## src/rtl/alpu_iqueue_pkg.sv

```systemverilog
// Shared record type for the per-execution-unit instruction queue feeding the ALPU operand cache.
package alpu_iqueue_pkg;

  typedef struct packed {
    logic [5:0] opcode;
    logic       op0m;
    logic [7:0] op0;
    logic       op1m;
    logic [7:0] op1;
    logic [5:0] dst;
  } type_iqueue_entry;

endpackage

```

## src/rtl/alpu_iqueue_if.sv

```systemverilog
// Dispatch / ALPU-cache handshake bundle around alpu_iqueue; slave is the queue side.
interface alpu_iqueue_if
  import alpu_iqueue_pkg::*;
#(
  parameter int unsigned DEPTH = 4
);

  logic                       disp_valid;
  type_iqueue_entry           disp_entry;
  logic                       disp_ready;
  type_iqueue_entry           ireq_curr_instr;
  logic                       ireq_valid;
  logic                       issue_ack;
  logic                       flush;
  logic [$clog2(DEPTH):0]     occupancy;
  logic                       stall_timeout;
  logic [7:0]                 stall_tag;

  modport slave (
    input  disp_valid, disp_entry, issue_ack, flush,
    output disp_ready, ireq_curr_instr, ireq_valid, occupancy, stall_timeout, stall_tag
  );

  modport master (
    output disp_valid, disp_entry, issue_ack, flush,
    input  disp_ready, ireq_curr_instr, ireq_valid, occupancy, stall_timeout, stall_tag
  );

endinterface

```

## src/rtl/alpu_iqueue.sv

```systemverilog
// In-order instruction queue: circular buffer whose head is the ALPU cache request,
// with a stall watchdog that pulses once when the head waits too long.
module alpu_iqueue
  import alpu_iqueue_pkg::*;
#(
  parameter int unsigned eu_idx      = 0,
  parameter int unsigned DEPTH       = 4,
  parameter int unsigned STALL_LIMIT = 64
) (
  input  logic          clk,
  input  logic          reset_n,
  alpu_iqueue_if.slave  bus
);

  localparam int unsigned PW = $clog2(DEPTH);
  localparam int unsigned CW = PW + 1;
  localparam logic [CW-1:0] FULL_CNT = CW'(DEPTH);
  localparam logic [7:0]    WD_LIM   = 8'(STALL_LIMIT);

  type_iqueue_entry mem [DEPTH];
  logic [PW-1:0]    wp;
  logic [PW-1:0]    rp;
  logic [CW-1:0]    cnt;
  logic [7:0]       wd;
  logic [7:0]       wd_nxt;
  logic             stall_q;
  logic             push;
  logic             pop;

  // Ready depends only on the registered count, so issue_ack never reaches disp_ready.
  assign bus.disp_ready      = (cnt != FULL_CNT);
  assign bus.ireq_valid      = (cnt != '0);
  assign bus.ireq_curr_instr = bus.ireq_valid ? mem[rp] : '0;
  assign bus.occupancy       = cnt;
  assign bus.stall_timeout   = stall_q;
  assign bus.stall_tag       = stall_q ? 8'(eu_idx) : 8'h00;

  assign push = bus.disp_valid & bus.disp_ready;
  assign pop  = bus.issue_ack & bus.ireq_valid;

  always_comb begin
    wd_nxt = wd;
    if (bus.flush || pop || !bus.ireq_valid) begin
      wd_nxt = '0;
    end else if (wd != WD_LIM) begin
      wd_nxt = wd + 8'd1;
    end
  end

  always_ff @(posedge clk or negedge reset_n) begin
    if (!reset_n) begin
      wp      <= '0;
      rp      <= '0;
      cnt     <= '0;
      wd      <= '0;
      stall_q <= 1'b0;
    end else if (bus.flush) begin
      wp      <= '0;
      rp      <= '0;
      cnt     <= '0;
      wd      <= '0;
      stall_q <= 1'b0;
    end else begin
      if (push) wp <= wp + 1'b1;
      if (pop)  rp <= rp + 1'b1;
      if (push && !pop) begin
        cnt <= cnt + 1'b1;
      end else if (pop && !push) begin
        cnt <= cnt - 1'b1;
      end
      wd      <= wd_nxt;
      // Pulse only on the transition into the limit; saturation keeps it from re-firing.
      stall_q <= (wd_nxt == WD_LIM) && (wd != WD_LIM);
    end
  end

  // Entry storage carries data only and needs no reset.
  always_ff @(posedge clk) begin
    if (push && !bus.flush) begin
      mem[wp] <= bus.disp_entry;
    end
  end

endmodule

```

## src/flat_wrapper.sv

```systemverilog
// flat-port wrapper written by rule: the top's interface ports become plain ports
module alpu_iqueue_flat import alpu_iqueue_pkg::*;
#(
  parameter int unsigned eu_idx      = 0,
  parameter int unsigned DEPTH       = 4,
  parameter int unsigned STALL_LIMIT = 64
)
  (clk, reset_n, bus_disp_valid, bus_disp_entry, bus_issue_ack, bus_flush, bus_disp_ready, bus_ireq_curr_instr, bus_ireq_valid, bus_occupancy, bus_stall_timeout, bus_stall_tag);
  alpu_iqueue_if #(.DEPTH(DEPTH)) bus_i ();
  input  logic clk;
  input  logic reset_n;
  input wire logic [$bits(bus_i.disp_valid)-1:0] bus_disp_valid;
  input wire logic [$bits(bus_i.disp_entry)-1:0] bus_disp_entry;
  input wire logic [$bits(bus_i.issue_ack)-1:0] bus_issue_ack;
  input wire logic [$bits(bus_i.flush)-1:0] bus_flush;
  output wire logic [$bits(bus_i.disp_ready)-1:0] bus_disp_ready;
  output wire logic [$bits(bus_i.ireq_curr_instr)-1:0] bus_ireq_curr_instr;
  output wire logic [$bits(bus_i.ireq_valid)-1:0] bus_ireq_valid;
  output wire logic [$bits(bus_i.occupancy)-1:0] bus_occupancy;
  output wire logic [$bits(bus_i.stall_timeout)-1:0] bus_stall_timeout;
  output wire logic [$bits(bus_i.stall_tag)-1:0] bus_stall_tag;
  assign bus_i.disp_valid = bus_disp_valid;
  assign bus_i.disp_entry = bus_disp_entry;
  assign bus_i.issue_ack = bus_issue_ack;
  assign bus_i.flush = bus_flush;
  assign bus_disp_ready = bus_i.disp_ready;
  assign bus_ireq_curr_instr = bus_i.ireq_curr_instr;
  assign bus_ireq_valid = bus_i.ireq_valid;
  assign bus_occupancy = bus_i.occupancy;
  assign bus_stall_timeout = bus_i.stall_timeout;
  assign bus_stall_tag = bus_i.stall_tag;
  alpu_iqueue #(.eu_idx(eu_idx), .DEPTH(DEPTH), .STALL_LIMIT(STALL_LIMIT)) u_core (.clk(clk), .reset_n(reset_n), .bus(bus_i));
endmodule
```

## config.mk

```make
export PLATFORM = asap7
export DESIGN_NAME = alpu_iqueue_flat
export DESIGN_NICKNAME = d
export VERILOG_FILES = /design/src/rtl/alpu_iqueue_pkg.sv /design/src/rtl/alpu_iqueue_if.sv /design/src/rtl/alpu_iqueue.sv /design/src/flat_wrapper.sv
export SDC_FILE = /design/constraint.sdc
export NUM_CORES = 1
export LEC_CHECK = 0
export BUFFER_PORTS_ARGS = -buffer_cell BUFx2_ASAP7_75t_R
export CAP_MARGIN = 40
export CORE_UTILIZATION = 60
export CORNER = WC
export DETAILED_ROUTE_END_ITERATION = 8
export HOLD_SLACK_MARGIN = 3.0
export PLACE_DENSITY = 0.83
export SYNTH_ARGS = -nofsm -noshare
export SYNTH_HDL_FRONTEND = slang
export SYNTH_SLANG_ARGS = --single-unit
export TNS_END_PERCENT = 5
```

## constraint.sdc

```tcl
# times in ps, capacitances in fF
create_clock -name clk -period 1137 [get_ports clk]
set_input_delay 113.7 -clock clk [delete_from_list [all_inputs] [get_ports clk]]
set_output_delay 113.7 -clock clk [all_outputs]
set_load 2 [all_outputs]
```

==> impl.org, run 1 <==
** Global routing
- The via count of the first global-routing pass is 6428.
- The first global-routing pass estimated 2.96 mm of wire.
- Entering global routing, the biggest net connects 67 pins.
- M4 Use GR :: 3.23%
- Grt M3 use :: 21.0%
- For this run, global-route usage on M2 was measured as 23.9%.
- The layer flagged by global routing as most heavily used is M2.
- Total global routing track utilization :: 10.6%
- For this run the aggregate overflow at the end of global routing stands at 0.

** Route
- Routed length on M2 :: 669 µm
- Remaining design rule violation count :: 0
- Sum of routed wire length over all layers :: 1.83 mm
- Number of DRC markers in iteration 0 :: 201
- Summed over all nets, wire length on M4 after detailed routing comes to 205 µm.
- Dividing the detail-routed via count by the number of cells gives 7.57.
- Detail Route M3 WL :: 895 µm
- First-pass detailed-route iteration total :: 4
- Detail Route Antenna Nets :: 0
- Dividing the detail-routed wire length by the instance count gives 1.99 µm.
- Count of vias placed by the detailed router :: 6970

** Logic synthesis
- Syn_area_per_cell :: 0.127 µm²
- Post-synthesis sequential element count :: 136
- Netlist area before placement :: 98.3 µm²
- Counting flops with an async set or reset pin after synthesis yields a share of 11.8%.
- Seq/Total Area, Yosys :: 41.8%
- Instance count of the mapped netlist :: 775
- The largest total area in the synthesized netlist belongs to DFFHQNx1_ASAP7_75t_R.
- After synthesis, the most frequently instantiated cells are DFFHQNx1_ASAP7_75t_R, INVx1_ASAP7_75t_R, AND4x1_ASAP7_75t_R.
- Synth top area cells :: DFFHQNx1_ASAP7_75t_R, AND4x1_ASAP7_75t_R, AO21x2_ASAP7_75t_R
- In this run the biggest area consumer among cell types represents 35.6% of the synthesized area.
- Counting distinct cell types in the post-synthesis netlist gives 31.
- Among all cell types in the netlist, the one instantiated most often is DFFHQNx1_ASAP7_75t_R.
- Ys flop type :: DFFHQNx1_ASAP7_75t_R
- Synthesis Warnings :: 1

** Timing
- Setup violations remaining at the end of the flow were counted as 0.
- Maximum clock rate :: 1340 MHz
- The worst path uses 65.7% of the clock period.
- Setup repair after global routing left no endpoint under its margin.
- Skew final :: 8.07 ps
- The worst path needs 747 ps of the cycle, external delays included.
- Setup total negative slack :: 0 ps
- The worst pin sits at a relative slew slack of 11.0%.
- Hold_ws :: 21.2 ps
- The final max-slew violation count is 0.
- At the pin with the least slew margin, the transition time is 285 ps.
- The number of hold-slack violations in the final timing report was 0.

** Floorplan
- Core region area :: 162 µm²
- Number of cell rows :: 47
- Boundary pin count :: 79
- Die H :: 14.8 µm
- Die Span X :: 14.8 µm
- Die outline area :: 219 µm²
- Once the floorplan was initialized, standard cells occupied 60.8% of the core.

** Place
- The HPWL after detailed placement is 1.17 mm.
- In this run the tool buffered the top-level ports with 70 buffer cells.
- Routability cong. :: 0.539

** Cells and area
- Layout filler cell count :: 860
- Share of layout cells above drive strength 1 :: 37.2%
- The multi-input combinational cells in the finished layout cover a total of 45.4 µm².
- The number of antenna diodes in the final layout is 0.
- Summing all flip-flop and latch instances after layout gives 41.1 µm².
- Nets@finish :: 850
- Compared with the post-synthesis result, the final layout area differs by 7.46%.

** Clock tree
- Clock-pin slew on the worst setup and hold paths :: 21 ps
- No sink is reached through more buffers than the 2 on the longest clock path.
- Clock latency at the later pin of the worst-skew pair :: 124 ps
- Sinks on the clock net :: 136
- Number of gates resized after CTS :: 0
- TritonCTS clock tree :: done
- After clock tree synthesis, the flow added hold-fix buffers numbering 1.
- Postcts setup bufs :: 0
- TritonCTS created 17 clock buffers.
- In this run the number of H-tree levels came out at 4.
- CTS placed an instance of BUFx4_ASAP7_75t_R at the clock tree root.

** Power
- Leak pwr :: 1.23 µW
- IR analysis of the VDD net gives a maximum drop of 1160 µV.
- Pwr/cell area :: 3510 mW/mm²

** Critical path
- Element type at the critical path start :: register
- STA puts the critical path data required time at 1023 ps.
- Critical Path Fanout Max :: 30
- The critical path is of the reg2out type.
- STA classifies the critical path endpoint as an output port.
- Arr. time, crit path :: 633 ps

** Run status
- The flow ran to the end, and the final reports show no timing, DRC or antenna violations.

** Min path
- In this run the worst hold path is classified as in2async.

** Run
- Max-cap violations in this run came to 0.
-- worst max-delay path, cell delays in order (launching register included) --
cell,delay (ps)
DFFASRHQNx1_ASAP7_75t_R,164
BUFx2_ASAP7_75t_R,93
INVx2_ASAP7_75t_R,79
OA211x2_ASAP7_75t_R,90
OA21x2_ASAP7_75t_R,40
BUFx2_ASAP7_75t_R,36
-- logic make-up after synthesis --
logic type	Yosys count	share of synthesized area, %
flops	136	41.8
other cells	2	0.0890
compound gates	224	24.0
simple gates	222	21.6
buf+inv	187	12.0
xor+xnor	4	0.653
-- cell usage in the layout, fill, tap and decap left out, types with 5 or more instances in the layout --
| cell type | synthesis | final |
|---|---|---|
| DFFHQNx1_ASAP7_75t_R | 120 | 120 |
| INVx1_ASAP7_75t_R | 102 | 99 |
| AND4x1_ASAP7_75t_R | 91 | 91 |
| BUFx2_ASAP7_75t_R | 54 | 86 |
| AO21x2_ASAP7_75t_R | 83 | 83 |
| NAND2x1_ASAP7_75t_R | 66 | 66 |
| OA211x2_ASAP7_75t_R | 63 | 63 |
| OA21x2_ASAP7_75t_R | 32 | 32 |
| AO21x1_ASAP7_75t_R | 31 | 31 |
| NOR2x1_ASAP7_75t_R | 30 | 30 |
| BUFx10_ASAP7_75t_R | 0 | 17 |
| DFFASRHQNx1_ASAP7_75t_R | 16 | 16 |
| TIEHIx1_ASAP7_75t_R | 1 | 16 |
| AND3x1_ASAP7_75t_R | 13 | 13 |
| AOI21x1_ASAP7_75t_R | 11 | 11 |
| TIELOx1_ASAP7_75t_R | 1 | 8 |
| INVx2_ASAP7_75t_R | 2 | 5 |
-- path summary, 6_finish.rpt --
path,startpoint,endpoint,slack [ps],cells after the start
min,reset_n,u_core.bus.occupancy[1],21,2
max reg2reg,u_core.wp[0],u_core.mem[0][21],424,5
min in group clk,bus_flush,u_core.bus.occupancy[1],24,2
min reg2reg,u_core.mem[2][8],u_core.mem[2][8],81,1
max in group asynchronous,reset_n,u_core.wp[1],1073,2
max,u_core.rp[1],bus_ireq_curr_instr[20],390,5
-- per-stage QoR --
stage | setup WS (ps) | cells | util [%] | cell area [µm²] | power, µW
3_5_place_dp | 447 | 889 | 62.4 | 101 | 271
6_report | 390 | 921 | 65.3 | 106 | 371
2_1_floorplan | 682 | 797 | - | 99.3 | 260
3_3_place_gp | 461 | 889 | 62.4 | 101 | 269
4_1_cts | 392 | 921 | 65.3 | 106 | 371
5_1_grt | 368 | 921 | 65.3 | 106 | 381
-- flip-flops by register name, summed over array words and instances (netlist names) --
signal and flops:
u_core.bus.stall_timeout 1, u_core.bus.occupancy 3, u_core.wd 8, u_core.rp 2, u_core.wp 2, u_core.mem 120
-- routing by layer --
layer	part of all wire, %	vias up
M1	-	2709
M2	37	3715
M3	49	476
M4	11	70
M5	3.3	0
M6	0	0
M7	0	-
-- power by group --
group / internal (µW) / switching (µW) / leakage [µW]
combinational: 50.4 / 41.4 / 0.749
sequential: 159 / 16.4 / 0.397
clock: 61.0 / 40.8 / 0.0895
total: 271 / 98.6 / 1.23
-- final cells by class --
type                       count  share of cell area (%)
tap                           94                    2.59
timing repair buffer          82                    5.74
inverter                     104                    4.40
tie                           24                   0.994
clock inverter                 3                   0.179
sequential                   136                    38.9
clock buffer                  28                    4.24
multi-input combinational    450                    43.0
Power figures use the tool's default switching activity.
==> run 2: changes to the inputs <==
Settings changed: ABC_AREA set to 1, CORE_UTILIZATION 60 to 59, PLACE_DENSITY 0.83 to 0.82.
Clock period 1137 ps to 711 ps, I/O delays scaled along.
==> impl.org, run 2 <==
** Place
- The number of placed instances with taps included came to 820 (-7.8%).
- The routability-driven placement congestion ratio was 0.533 (-1.0%).
- The half-perimeter wire length after detailed placement is 1.04 mm (-12%).
- The number of buffers added on ports is 70 (unchanged).
- The pre-CTS setup slack is 196 ps (-250 ps).
- Post-place instance area :: 96.3 µm² (-4.6%)

** Cells and area
- The library cell used most frequently in the layout, excluding fill and tap cells, is AO21x1_ASAP7_75t_R.
- Leaving out fill and tap cells, the most frequent cells in the layout are AO21x1_ASAP7_75t_R, NOR2x1_ASAP7_75t_R, DFFHQNx1_ASAP7_75t_R.
- Number of flip-flops under the largest register name :: 120 (unchanged)
- Share of layout cells above drive strength 1 :: 23.0% (-14 points)
- Ranked by flip-flop count, first place goes to u_core.mem.
- ANT cells :: 0 (unchanged)
- Nets@finish :: 814 (-4.2%)
- Cell area after layout :: 104 µm² (-1.7%)
- The filler-free cell count of the finished design was 884 (-4.0%).
- Synthesis-to-layout area growth :: 10.6%

** Clock tree
- CTS placed an instance of BUFx4_ASAP7_75t_R at the clock tree root.
- The CTS buffer count came to 17 (unchanged).
- The clock network latency to the later pin of the worst-skew pair is 122 ps (-2 ps).
- The clock input transition at the sequential cells of the worst setup and hold paths is 23 ps (about the same).
- H-tree levels :: 4 (unchanged)
- TritonCTS clock tree :: done
- The total clock sinks was 136 (unchanged).
- The total setup buffers inserted after CTS was 0 (unchanged).
- Max Root-Sink Buffers :: 2 (unchanged)

** Power
- Leak pwr :: 1.14 µW (-8.0%)
- The switching part of the total was 31.9% (+5.3 points).
- The maximum ir drop on the vdd rail was 2970 µV (+160%).
- The proportion of power drawn by combinational gates is 37.6% (+13 points).
- The cell-internal power came to 601 µW (+120%).
- The total power per unit cell area is 8520 mW/mm² (+140%).
- Net switching power :: 282 µW (+190%)
- The sequential fraction of design power is 42.3% (-5.2 points).
- The clock power share is 20.0% (-7.5 points).

** Logic synthesis
- Compound-gate portion of the synthesized area :: 29.8% (+5.8 points)
- Seq/Total Area, Yosys :: 43.8% (+2.0 points)
- Synth top area cells :: DFFHQNx1_ASAP7_75t_R, AO21x1_ASAP7_75t_R, NOR2x1_ASAP7_75t_R
- Area share of the leading cell type in the synthesized netlist :: 37.3% (+1.7 points)
- Area share of fa/ha/maj cells after synthesis :: 0% (unchanged)
- The biggest area contributor in the post-synthesis netlist is DFFHQNx1_ASAP7_75t_R.
- The parity-gate share of the synthesized area counting xor and xnor cells came to 0.513% (-0.14 points).
- Netlist area before placement :: 93.8 µm² (-4.5%)
- Number of distinct library cells after synthesis :: 27 (-13%)
- The warning count from the yosys run is 1 (unchanged).
- The cell count after synthesis was 685 (-12%).
- Fraction of the mapped netlist area in simple logic gates :: 17.2% (-4.4 points)
- Dominant combinational cell family by area after synthesis :: compound AO/OA/AOI/OAI gates
- Commonest cells in the synthesized netlist :: AO21x1_ASAP7_75t_R, NOR2x1_ASAP7_75t_R, DFFHQNx1_ASAP7_75t_R
- Post-synthesis sequential element count :: 136 (unchanged)
- The average size of a mapped cell came to 0.137 µm² (+8.0%).
- For this run, the leading register cell type out of synthesis is DFFHQNx1_ASAP7_75t_R.
- AO21x1_ASAP7_75t_R is the most common cell in the netlist.
- Fraction of registers with async set/reset :: 11.8% (unchanged)

** Route
- Detail-routed via count per cell :: 7.10 (-6.1%)
- Detail Route Antenna Nets :: 0 (unchanged)
- Remaining design rule violation count :: 0 (unchanged)
- The number of optimization iterations in the first detailed-route pass was 3 (-1).
- Number of DRC markers in iteration 0 :: 141 (-30%)
- The count of vias placed by the detailed router was 6280 (-9.9%).
- Sum of routed wire length over all layers :: 1.64 mm (-10%)
- Routed wirelength normalized by instance count :: 1.86 µm (-6.6%)

** Critical path
- Delay contributed by the slowest stage of the critical path :: 125 ps (-39 ps)
- The worst setup path is captured at an output port.
- Worst path bufs/invs :: 3 (unchanged)
- The critical path goes through NAND3x1 > INVx2 > BUFx3 > AOI21x1 > BUFx2.
- Crit path max-delay cell type :: DFFASRHQNx1_ASAP7_75t_R
- Worst R2R Path Depth :: 9 (+4)
- Crit Path Category :: reg2out
- The worst setup path is launched from a register.
- The required time at the worst-slack endpoint is 640 ps (-383 ps).
- The peak fanout along the critical path is 30 (unchanged).
- Stages on worst setup path :: 5 (unchanged)
- The cell family contributing the most delay on the critical path is buffers and inverters.
- The critical path arrival came to 541 ps (-92 ps).

** Timing
- Final worst setup slack :: 98.8 ps (-292 ps)
- Tcrit/Tclk final :: 86.1%
- The normalized max-slew margin is 24.6% (+14 points).
- The largest clock skew in the final design was 7.79 ps (-0.275 ps).
- Post-route minimum period :: 612 ps
- Final count of negative-setup-slack endpoints :: 0 (unchanged)
- Hold_ws :: 6.41 ps (-14.8 ps)
- The final max-slew violation count was 0 (unchanged).
- Setup repair after global routing left no endpoint under its margin.
- The number of hold-slack violations in the final timing report is 0 (unchanged).
- The transition time of the tightest slew-check pin was 241 ps (-43.3 ps).
- The aggregate negative setup slack was 0 ps (unchanged).
- Maximum clock rate :: 1630 MHz

** Floorplan
- The floorplan die width was 14.6 µm (-1.3%).
- The starting density of the core was 60.0% (-0.73 points).
- The number of placement rows came to 46 (-2.1%).
- Die outline area :: 213 µm² (-2.5%)
- Core region area :: 156 µm² (-3.4%)
- Die H :: 14.6 µm (-1.3%)
- The number of top-level pins was 79 (unchanged).

** Run
- Max-capacitance violation count :: 0 (unchanged)

** Run status
- Run status :: finished clean

** Global routing
- Total global routing track utilization :: 9.69% (-0.87 points)
- GRT Residual Overflow :: 0 (unchanged)
- The global-route wire length before repair came to 2.71 mm (-8.7%).
- Number of global-route vias before repair :: 6126 (-4.7%)
- Maximum number of pins on one net before global-route repair :: 63 (-6.0%)

** Min path
- Hold Path Class :: in2async
[run 2: timing repair]
item / CTS / global route
endpoints found under the hold margin: 136 / 0
hold buffers: 32 / 0
endpoints found under the setup margin: 0 / 0
resized for setup: 0 / 0
[run 2: cell type report]
class | instances | area (µm²)
fill | 768 | 52.5
multi-input combinational | 467 | 44.5
sequential | 136 | 41.1
timing repair buffer | 111 | 8.22
clock buffer | 27 | 4.84
tap | 92 | 2.68
inverter | 22 | 1.05
tie | 24 | 1.05
clock inverter | 5 | 0.365
[run 2: cells by family after synthesis]
family,after synthesis
AO/OA/AOI/OAI,291
XOR/XNOR,3
buffers and inverters,80
flip-flops,136
other,2
AND/OR/NAND/NOR,173
[run 2: path summary, 6_finish.rpt]
kind / endpoint / slack (ps) / startpoint
max: bus_ireq_curr_instr[4] / 99 / u_core.bus.occupancy[0]
min: u_core.wd[7] / 6 / reset_n
max reg2reg: u_core.mem[0][22] / 173 / u_core.bus.occupancy[0]
min reg2reg: u_core.mem[0][9] / 77 / u_core.mem[0][9]
max in group asynchronous: u_core.wp[1] / 660 / reset_n
min in group clk: u_core.rp[0] / 10 / bus_issue_ack
[run 2: tightest hold or removal path, cell delays in order]
cell and delay (ps):
BUFx2_ASAP7_75t_R 19, BUFx2_ASAP7_75t_R 24, BUFx2_ASAP7_75t_R 62
[run 2: metrics by stage]
stage / utilization [%] / power (µW)
2_1_floorplan: - / 647
3_3_place_gp: 61.6 / 704
5_1_grt: 66.4 / 914
3_5_place_dp: 61.6 / 711
4_1_cts: 66.4 / 887
6_report: 66.4 / 884
[run 2: per-layer routing]
metal  vias to the layer above  track usage, %  part of all wire [%]  wire length [µm]
M1                        2457               -                     -                 -
M6                           0               0                     0                 0
M4                          61            2.92                   9.4               154
M5                           0            3.23                   3.5                57
M7                           -               0                     0                 0
M3                         331            20.3                    51               830
M2                        3431            20.6                    37               600
[run 2: power by group through the flow]
stage               clock network [µW]  registers, µW  logic (µW)
CTS                                178            374         335
floorplan                            0            374         274
global route                       184            380         351
detailed placement                   0            380         331
global placement                     0            377         326
finish                             177            374         333
==> run 3: changes to the inputs <==
Settings changed: ABC_AREA 1 to unset, ABC_CLOCK_PERIOD_IN_PS set to 711, PLACE_DENSITY 0.82 to 0.81.
==> impl.org, run 3 (synthesized netlist as in run 1, its figures left out) <==
** Critical path
- Walking the worst path, the cells encountered are INVx3 > NAND2x1 > OA211x2 > OA21x2 > BUFx2.
- Required time at the endpoint of the critical path :: 640 ps (about the same)
- Setup slack on the worst flop-to-flop path :: 187 ps (+14 ps)
- Stages on worst setup path :: 5 (unchanged)
- The worst setup path is launched from a register.
- The peak fanout along the critical path was 56 (+87%).
- The logic depth of the worst register-to-register path is 5 (-4).
- Delay contributed by the slowest stage of the critical path :: 107 ps (-18 ps)
- For this design, the slowest cell found on the critical path is DFFASRHQNx1_ASAP7_75t_R.
- The critical path is of the reg2out type.
- The critical path arrival was 546 ps (+5 ps).
- STA classifies the critical path endpoint as an output port.
- The number of buffers and inverters on the critical path came to 2 (-1).
- Grouping stages by cell kind, the critical path spends the most delay in buffers and inverters.

** Timing
- Hold violation count in the final report :: 0 (unchanged)
- The portion of the clock cycle consumed by the worst path in the final layout came to 86.8% (+0.69 points).
- The largest clock skew in the final design is 8.41 ps (+0.615 ps).
- Setup repair after global routing left no endpoint under its margin.
- Slew margin rel. :: 9.24% (-15 points)
- The transition time of the tightest slew-check pin is 290 ps (+49.1 ps).
- Setup total negative slack :: 0 ps (unchanged)
- The time the worst path needs with I/O delays and setup was 617 ps (+4.87 ps).
- The setup violation total in the final timing report is 0 (unchanged).
- Max-slew violation count :: 0 (unchanged)
- Maximum clock rate :: 1620 MHz (-0.79%)

** Route
- The detail-routed via count per cell was 7.41 (+4.2%).
- The DRC violations left is 0 (unchanged).
- The remaining antenna violation count was 0 (unchanged).
- The total length of routed wires was 1.89 mm (+15%).
- The mean routed wirelength per cell came to 1.97 µm (+6.1%).
- First-pass detailed-route iteration total :: 4 (+1)
- Count of vias placed by the detailed router :: 7094 (+13%)
- Number of DRC markers in iteration 0 :: 194 (+38%)

** Cells and area
- In the layout the commonest cells are DFFHQNx1_ASAP7_75t_R, BUFx2_ASAP7_75t_R, INVx1_ASAP7_75t_R.
- The layout net count is 887 (+9.0%).
- Share of layout cells above drive strength 1 :: 40.0% (+17 points)
- The flip-flop count of the largest register after layout was 120 (unchanged).
- The filler-free cell count of the finished design was 958 (+8.4%).
- The library cell used most frequently in the layout, excluding fill and tap cells, is DFFHQNx1_ASAP7_75t_R.
- The number of fill cells in the layout is 831 (+8.2%).
- The number of inserted diodes is 0 (unchanged).
- From synthesis to final layout, the design area changed by 11.1%.
- Register ranked first by flip-flop count :: u_core.mem

** Clock tree
- Postcts setup bufs :: 0 (unchanged)
- The clock network latency to the later pin of the worst-skew pair came to 124 ps (+2 ps).
- Root buffer selected by CTS :: BUFx4_ASAP7_75t_R
- TritonCTS built the clock tree.
- The number of levels in the clock H-tree came to 4 (unchanged).
- Max Root-Sink Buffers :: 2 (unchanged)
- The clock input transition at the sequential cells of the worst setup and hold paths is 22 ps (about the same).
- Sinks on the clock net :: 136 (unchanged)
- Number of clock buffers inserted by TritonCTS :: 17 (unchanged)

** Min path
- The worst hold path passes through 3 cells.
- Hold Path Class :: in2reg

** Floorplan
- The area of the placeable core is 163 µm² (+4.4%).
- Die H :: 14.9 µm (+2.0%)
- Number of cell rows :: 47 (+2.2%)
- Boundary pin count :: 79 (unchanged)
- The floorplan die width is 14.9 µm (+2.0%).
- The starting density of the core is 60.3% (+0.22 points).
- The floorplan die area is 222 µm² (+4.1%).

** Run
- Max-capacitance violation count :: 0 (unchanged)

** Power
- Leak pwr :: 1.29 µW (+14%)
- Largest voltage drop on the vdd net :: 1800 µV (-39%)
- The total power per unit cell area came to 5640 mW/mm² (-34%).

** Place
- Port Buf Inserts :: 70 (unchanged)
- HPWL reported at the end of detailed placement :: 1.17 mm (+13%)
- Inst Count DP :: 892 (+8.8%)
- Routability cong. :: 0.548 (+2.7%)

** Global routing
- Number of global-route vias before repair :: 6780 (+11%)
- Maximum number of pins on one net before global-route repair :: 67 (+6.3%)
- The total congestion overflow was 0 (unchanged).
- The overall track demand over capacity in global routing is 10.7% (+0.97 points).
- Global-route wire length before repair :: 3.14 mm (+16%)

** Run status
- The flow ran to the end, and the final reports show no timing, DRC or antenna violations.
-- run 3: cell types whose count changed in the layout (fill, tap and decap cells not counted), sizes merged, moves of 5 or more --
cell and change:
OA21 +30, AND3 +6, AO21 -100, INV +80, OA211 +63, BUF +9, NAND2 +52, AND4 +91
AOI21 -57, NOR2 -106, NAND3 -5
-- run 3: what timing repair did --
action,4_1_cts,5_1_grt
resized for setup,0,0
endpoints found under the setup margin,0,0
hold buffers,34,1
endpoints found under the hold margin,47,1
-- run 3: power by group --
group / switching, µW / internal (µW)
sequential: 25.3 / 255
combinational: 67.7 / 82.6
clock: 67.6 / 116
total: 161 / 453
-- run 3: path summary, 6_finish.rpt --
path	startpoint	end
setup / recovery	u_core.rp[0]	bus_ireq_curr_instr[20]
hold / removal	bus_flush	u_core.rp[0]
setup reg to reg	u_core.bus.occupancy[1]	u_core.mem[1][13]
hold reg to reg	u_core.mem[2][23]	u_core.mem[2][23]
max in group asynchronous	reset_n	u_core.wd[2]
min in group asynchronous	reset_n	u_core.wd[5]
-- run 3: layout make-up --
class	instances	area, µm²	share of cell area [%]
Clock buffer	28	5.15	4.71
Sequential cell	136	41.1	37.6
Multi-Input combinational cell	450	45.4	41.6
Clock inverter	3	0.248	0.227
Timing Repair Buffer	119	8.86	8.12
Tie cell	24	1.05	0.962
Tap cell	94	2.74	2.51
Inverter	104	4.65	4.26
-- run 3: metrics by stage --
| stage | power (µW) | instance area, µm² | setup WS, ps | utilization, % | hold WS [ps] |
|---|---|---|---|---|---|
| 2_1_floorplan | 414 | 99.3 | 299 | - | 42.9 |
| 3_3_place_gp | 430 | 101 | 203 | 62.1 | 78.0 |
| 3_5_place_dp | 433 | 101 | 190 | 62.1 | 80.6 |
| 4_1_cts | 617 | 109 | 101 | 66.9 | 5.65 |
| 5_1_grt | 634 | 109 | 78.5 | 66.9 | 3.22 |
| 6_report | 615 | 109 | 93.9 | 66.9 | 8.89 |
-- run 3: worst min-delay path, delay by kind of cell --
family        cells  cell delay (ps)
simple gates      1               23
buf+inv           2               57
-- run 3: routing by layer --
| layer | vias to the layer above | routed length [µm] | GRT usage [%] |
|---|---|---|---|
| M1 | 2783 | - | - |
| M2 | 3822 | 701 | 24.7 |
| M3 | 430 | 926 | 21.1 |
| M4 | 59 | 208 | 3.02 |
| M5 | 0 | 51 | 3.25 |
| M6 | 0 | 0 | 0 |
| M7 | - | 0 | 0 |
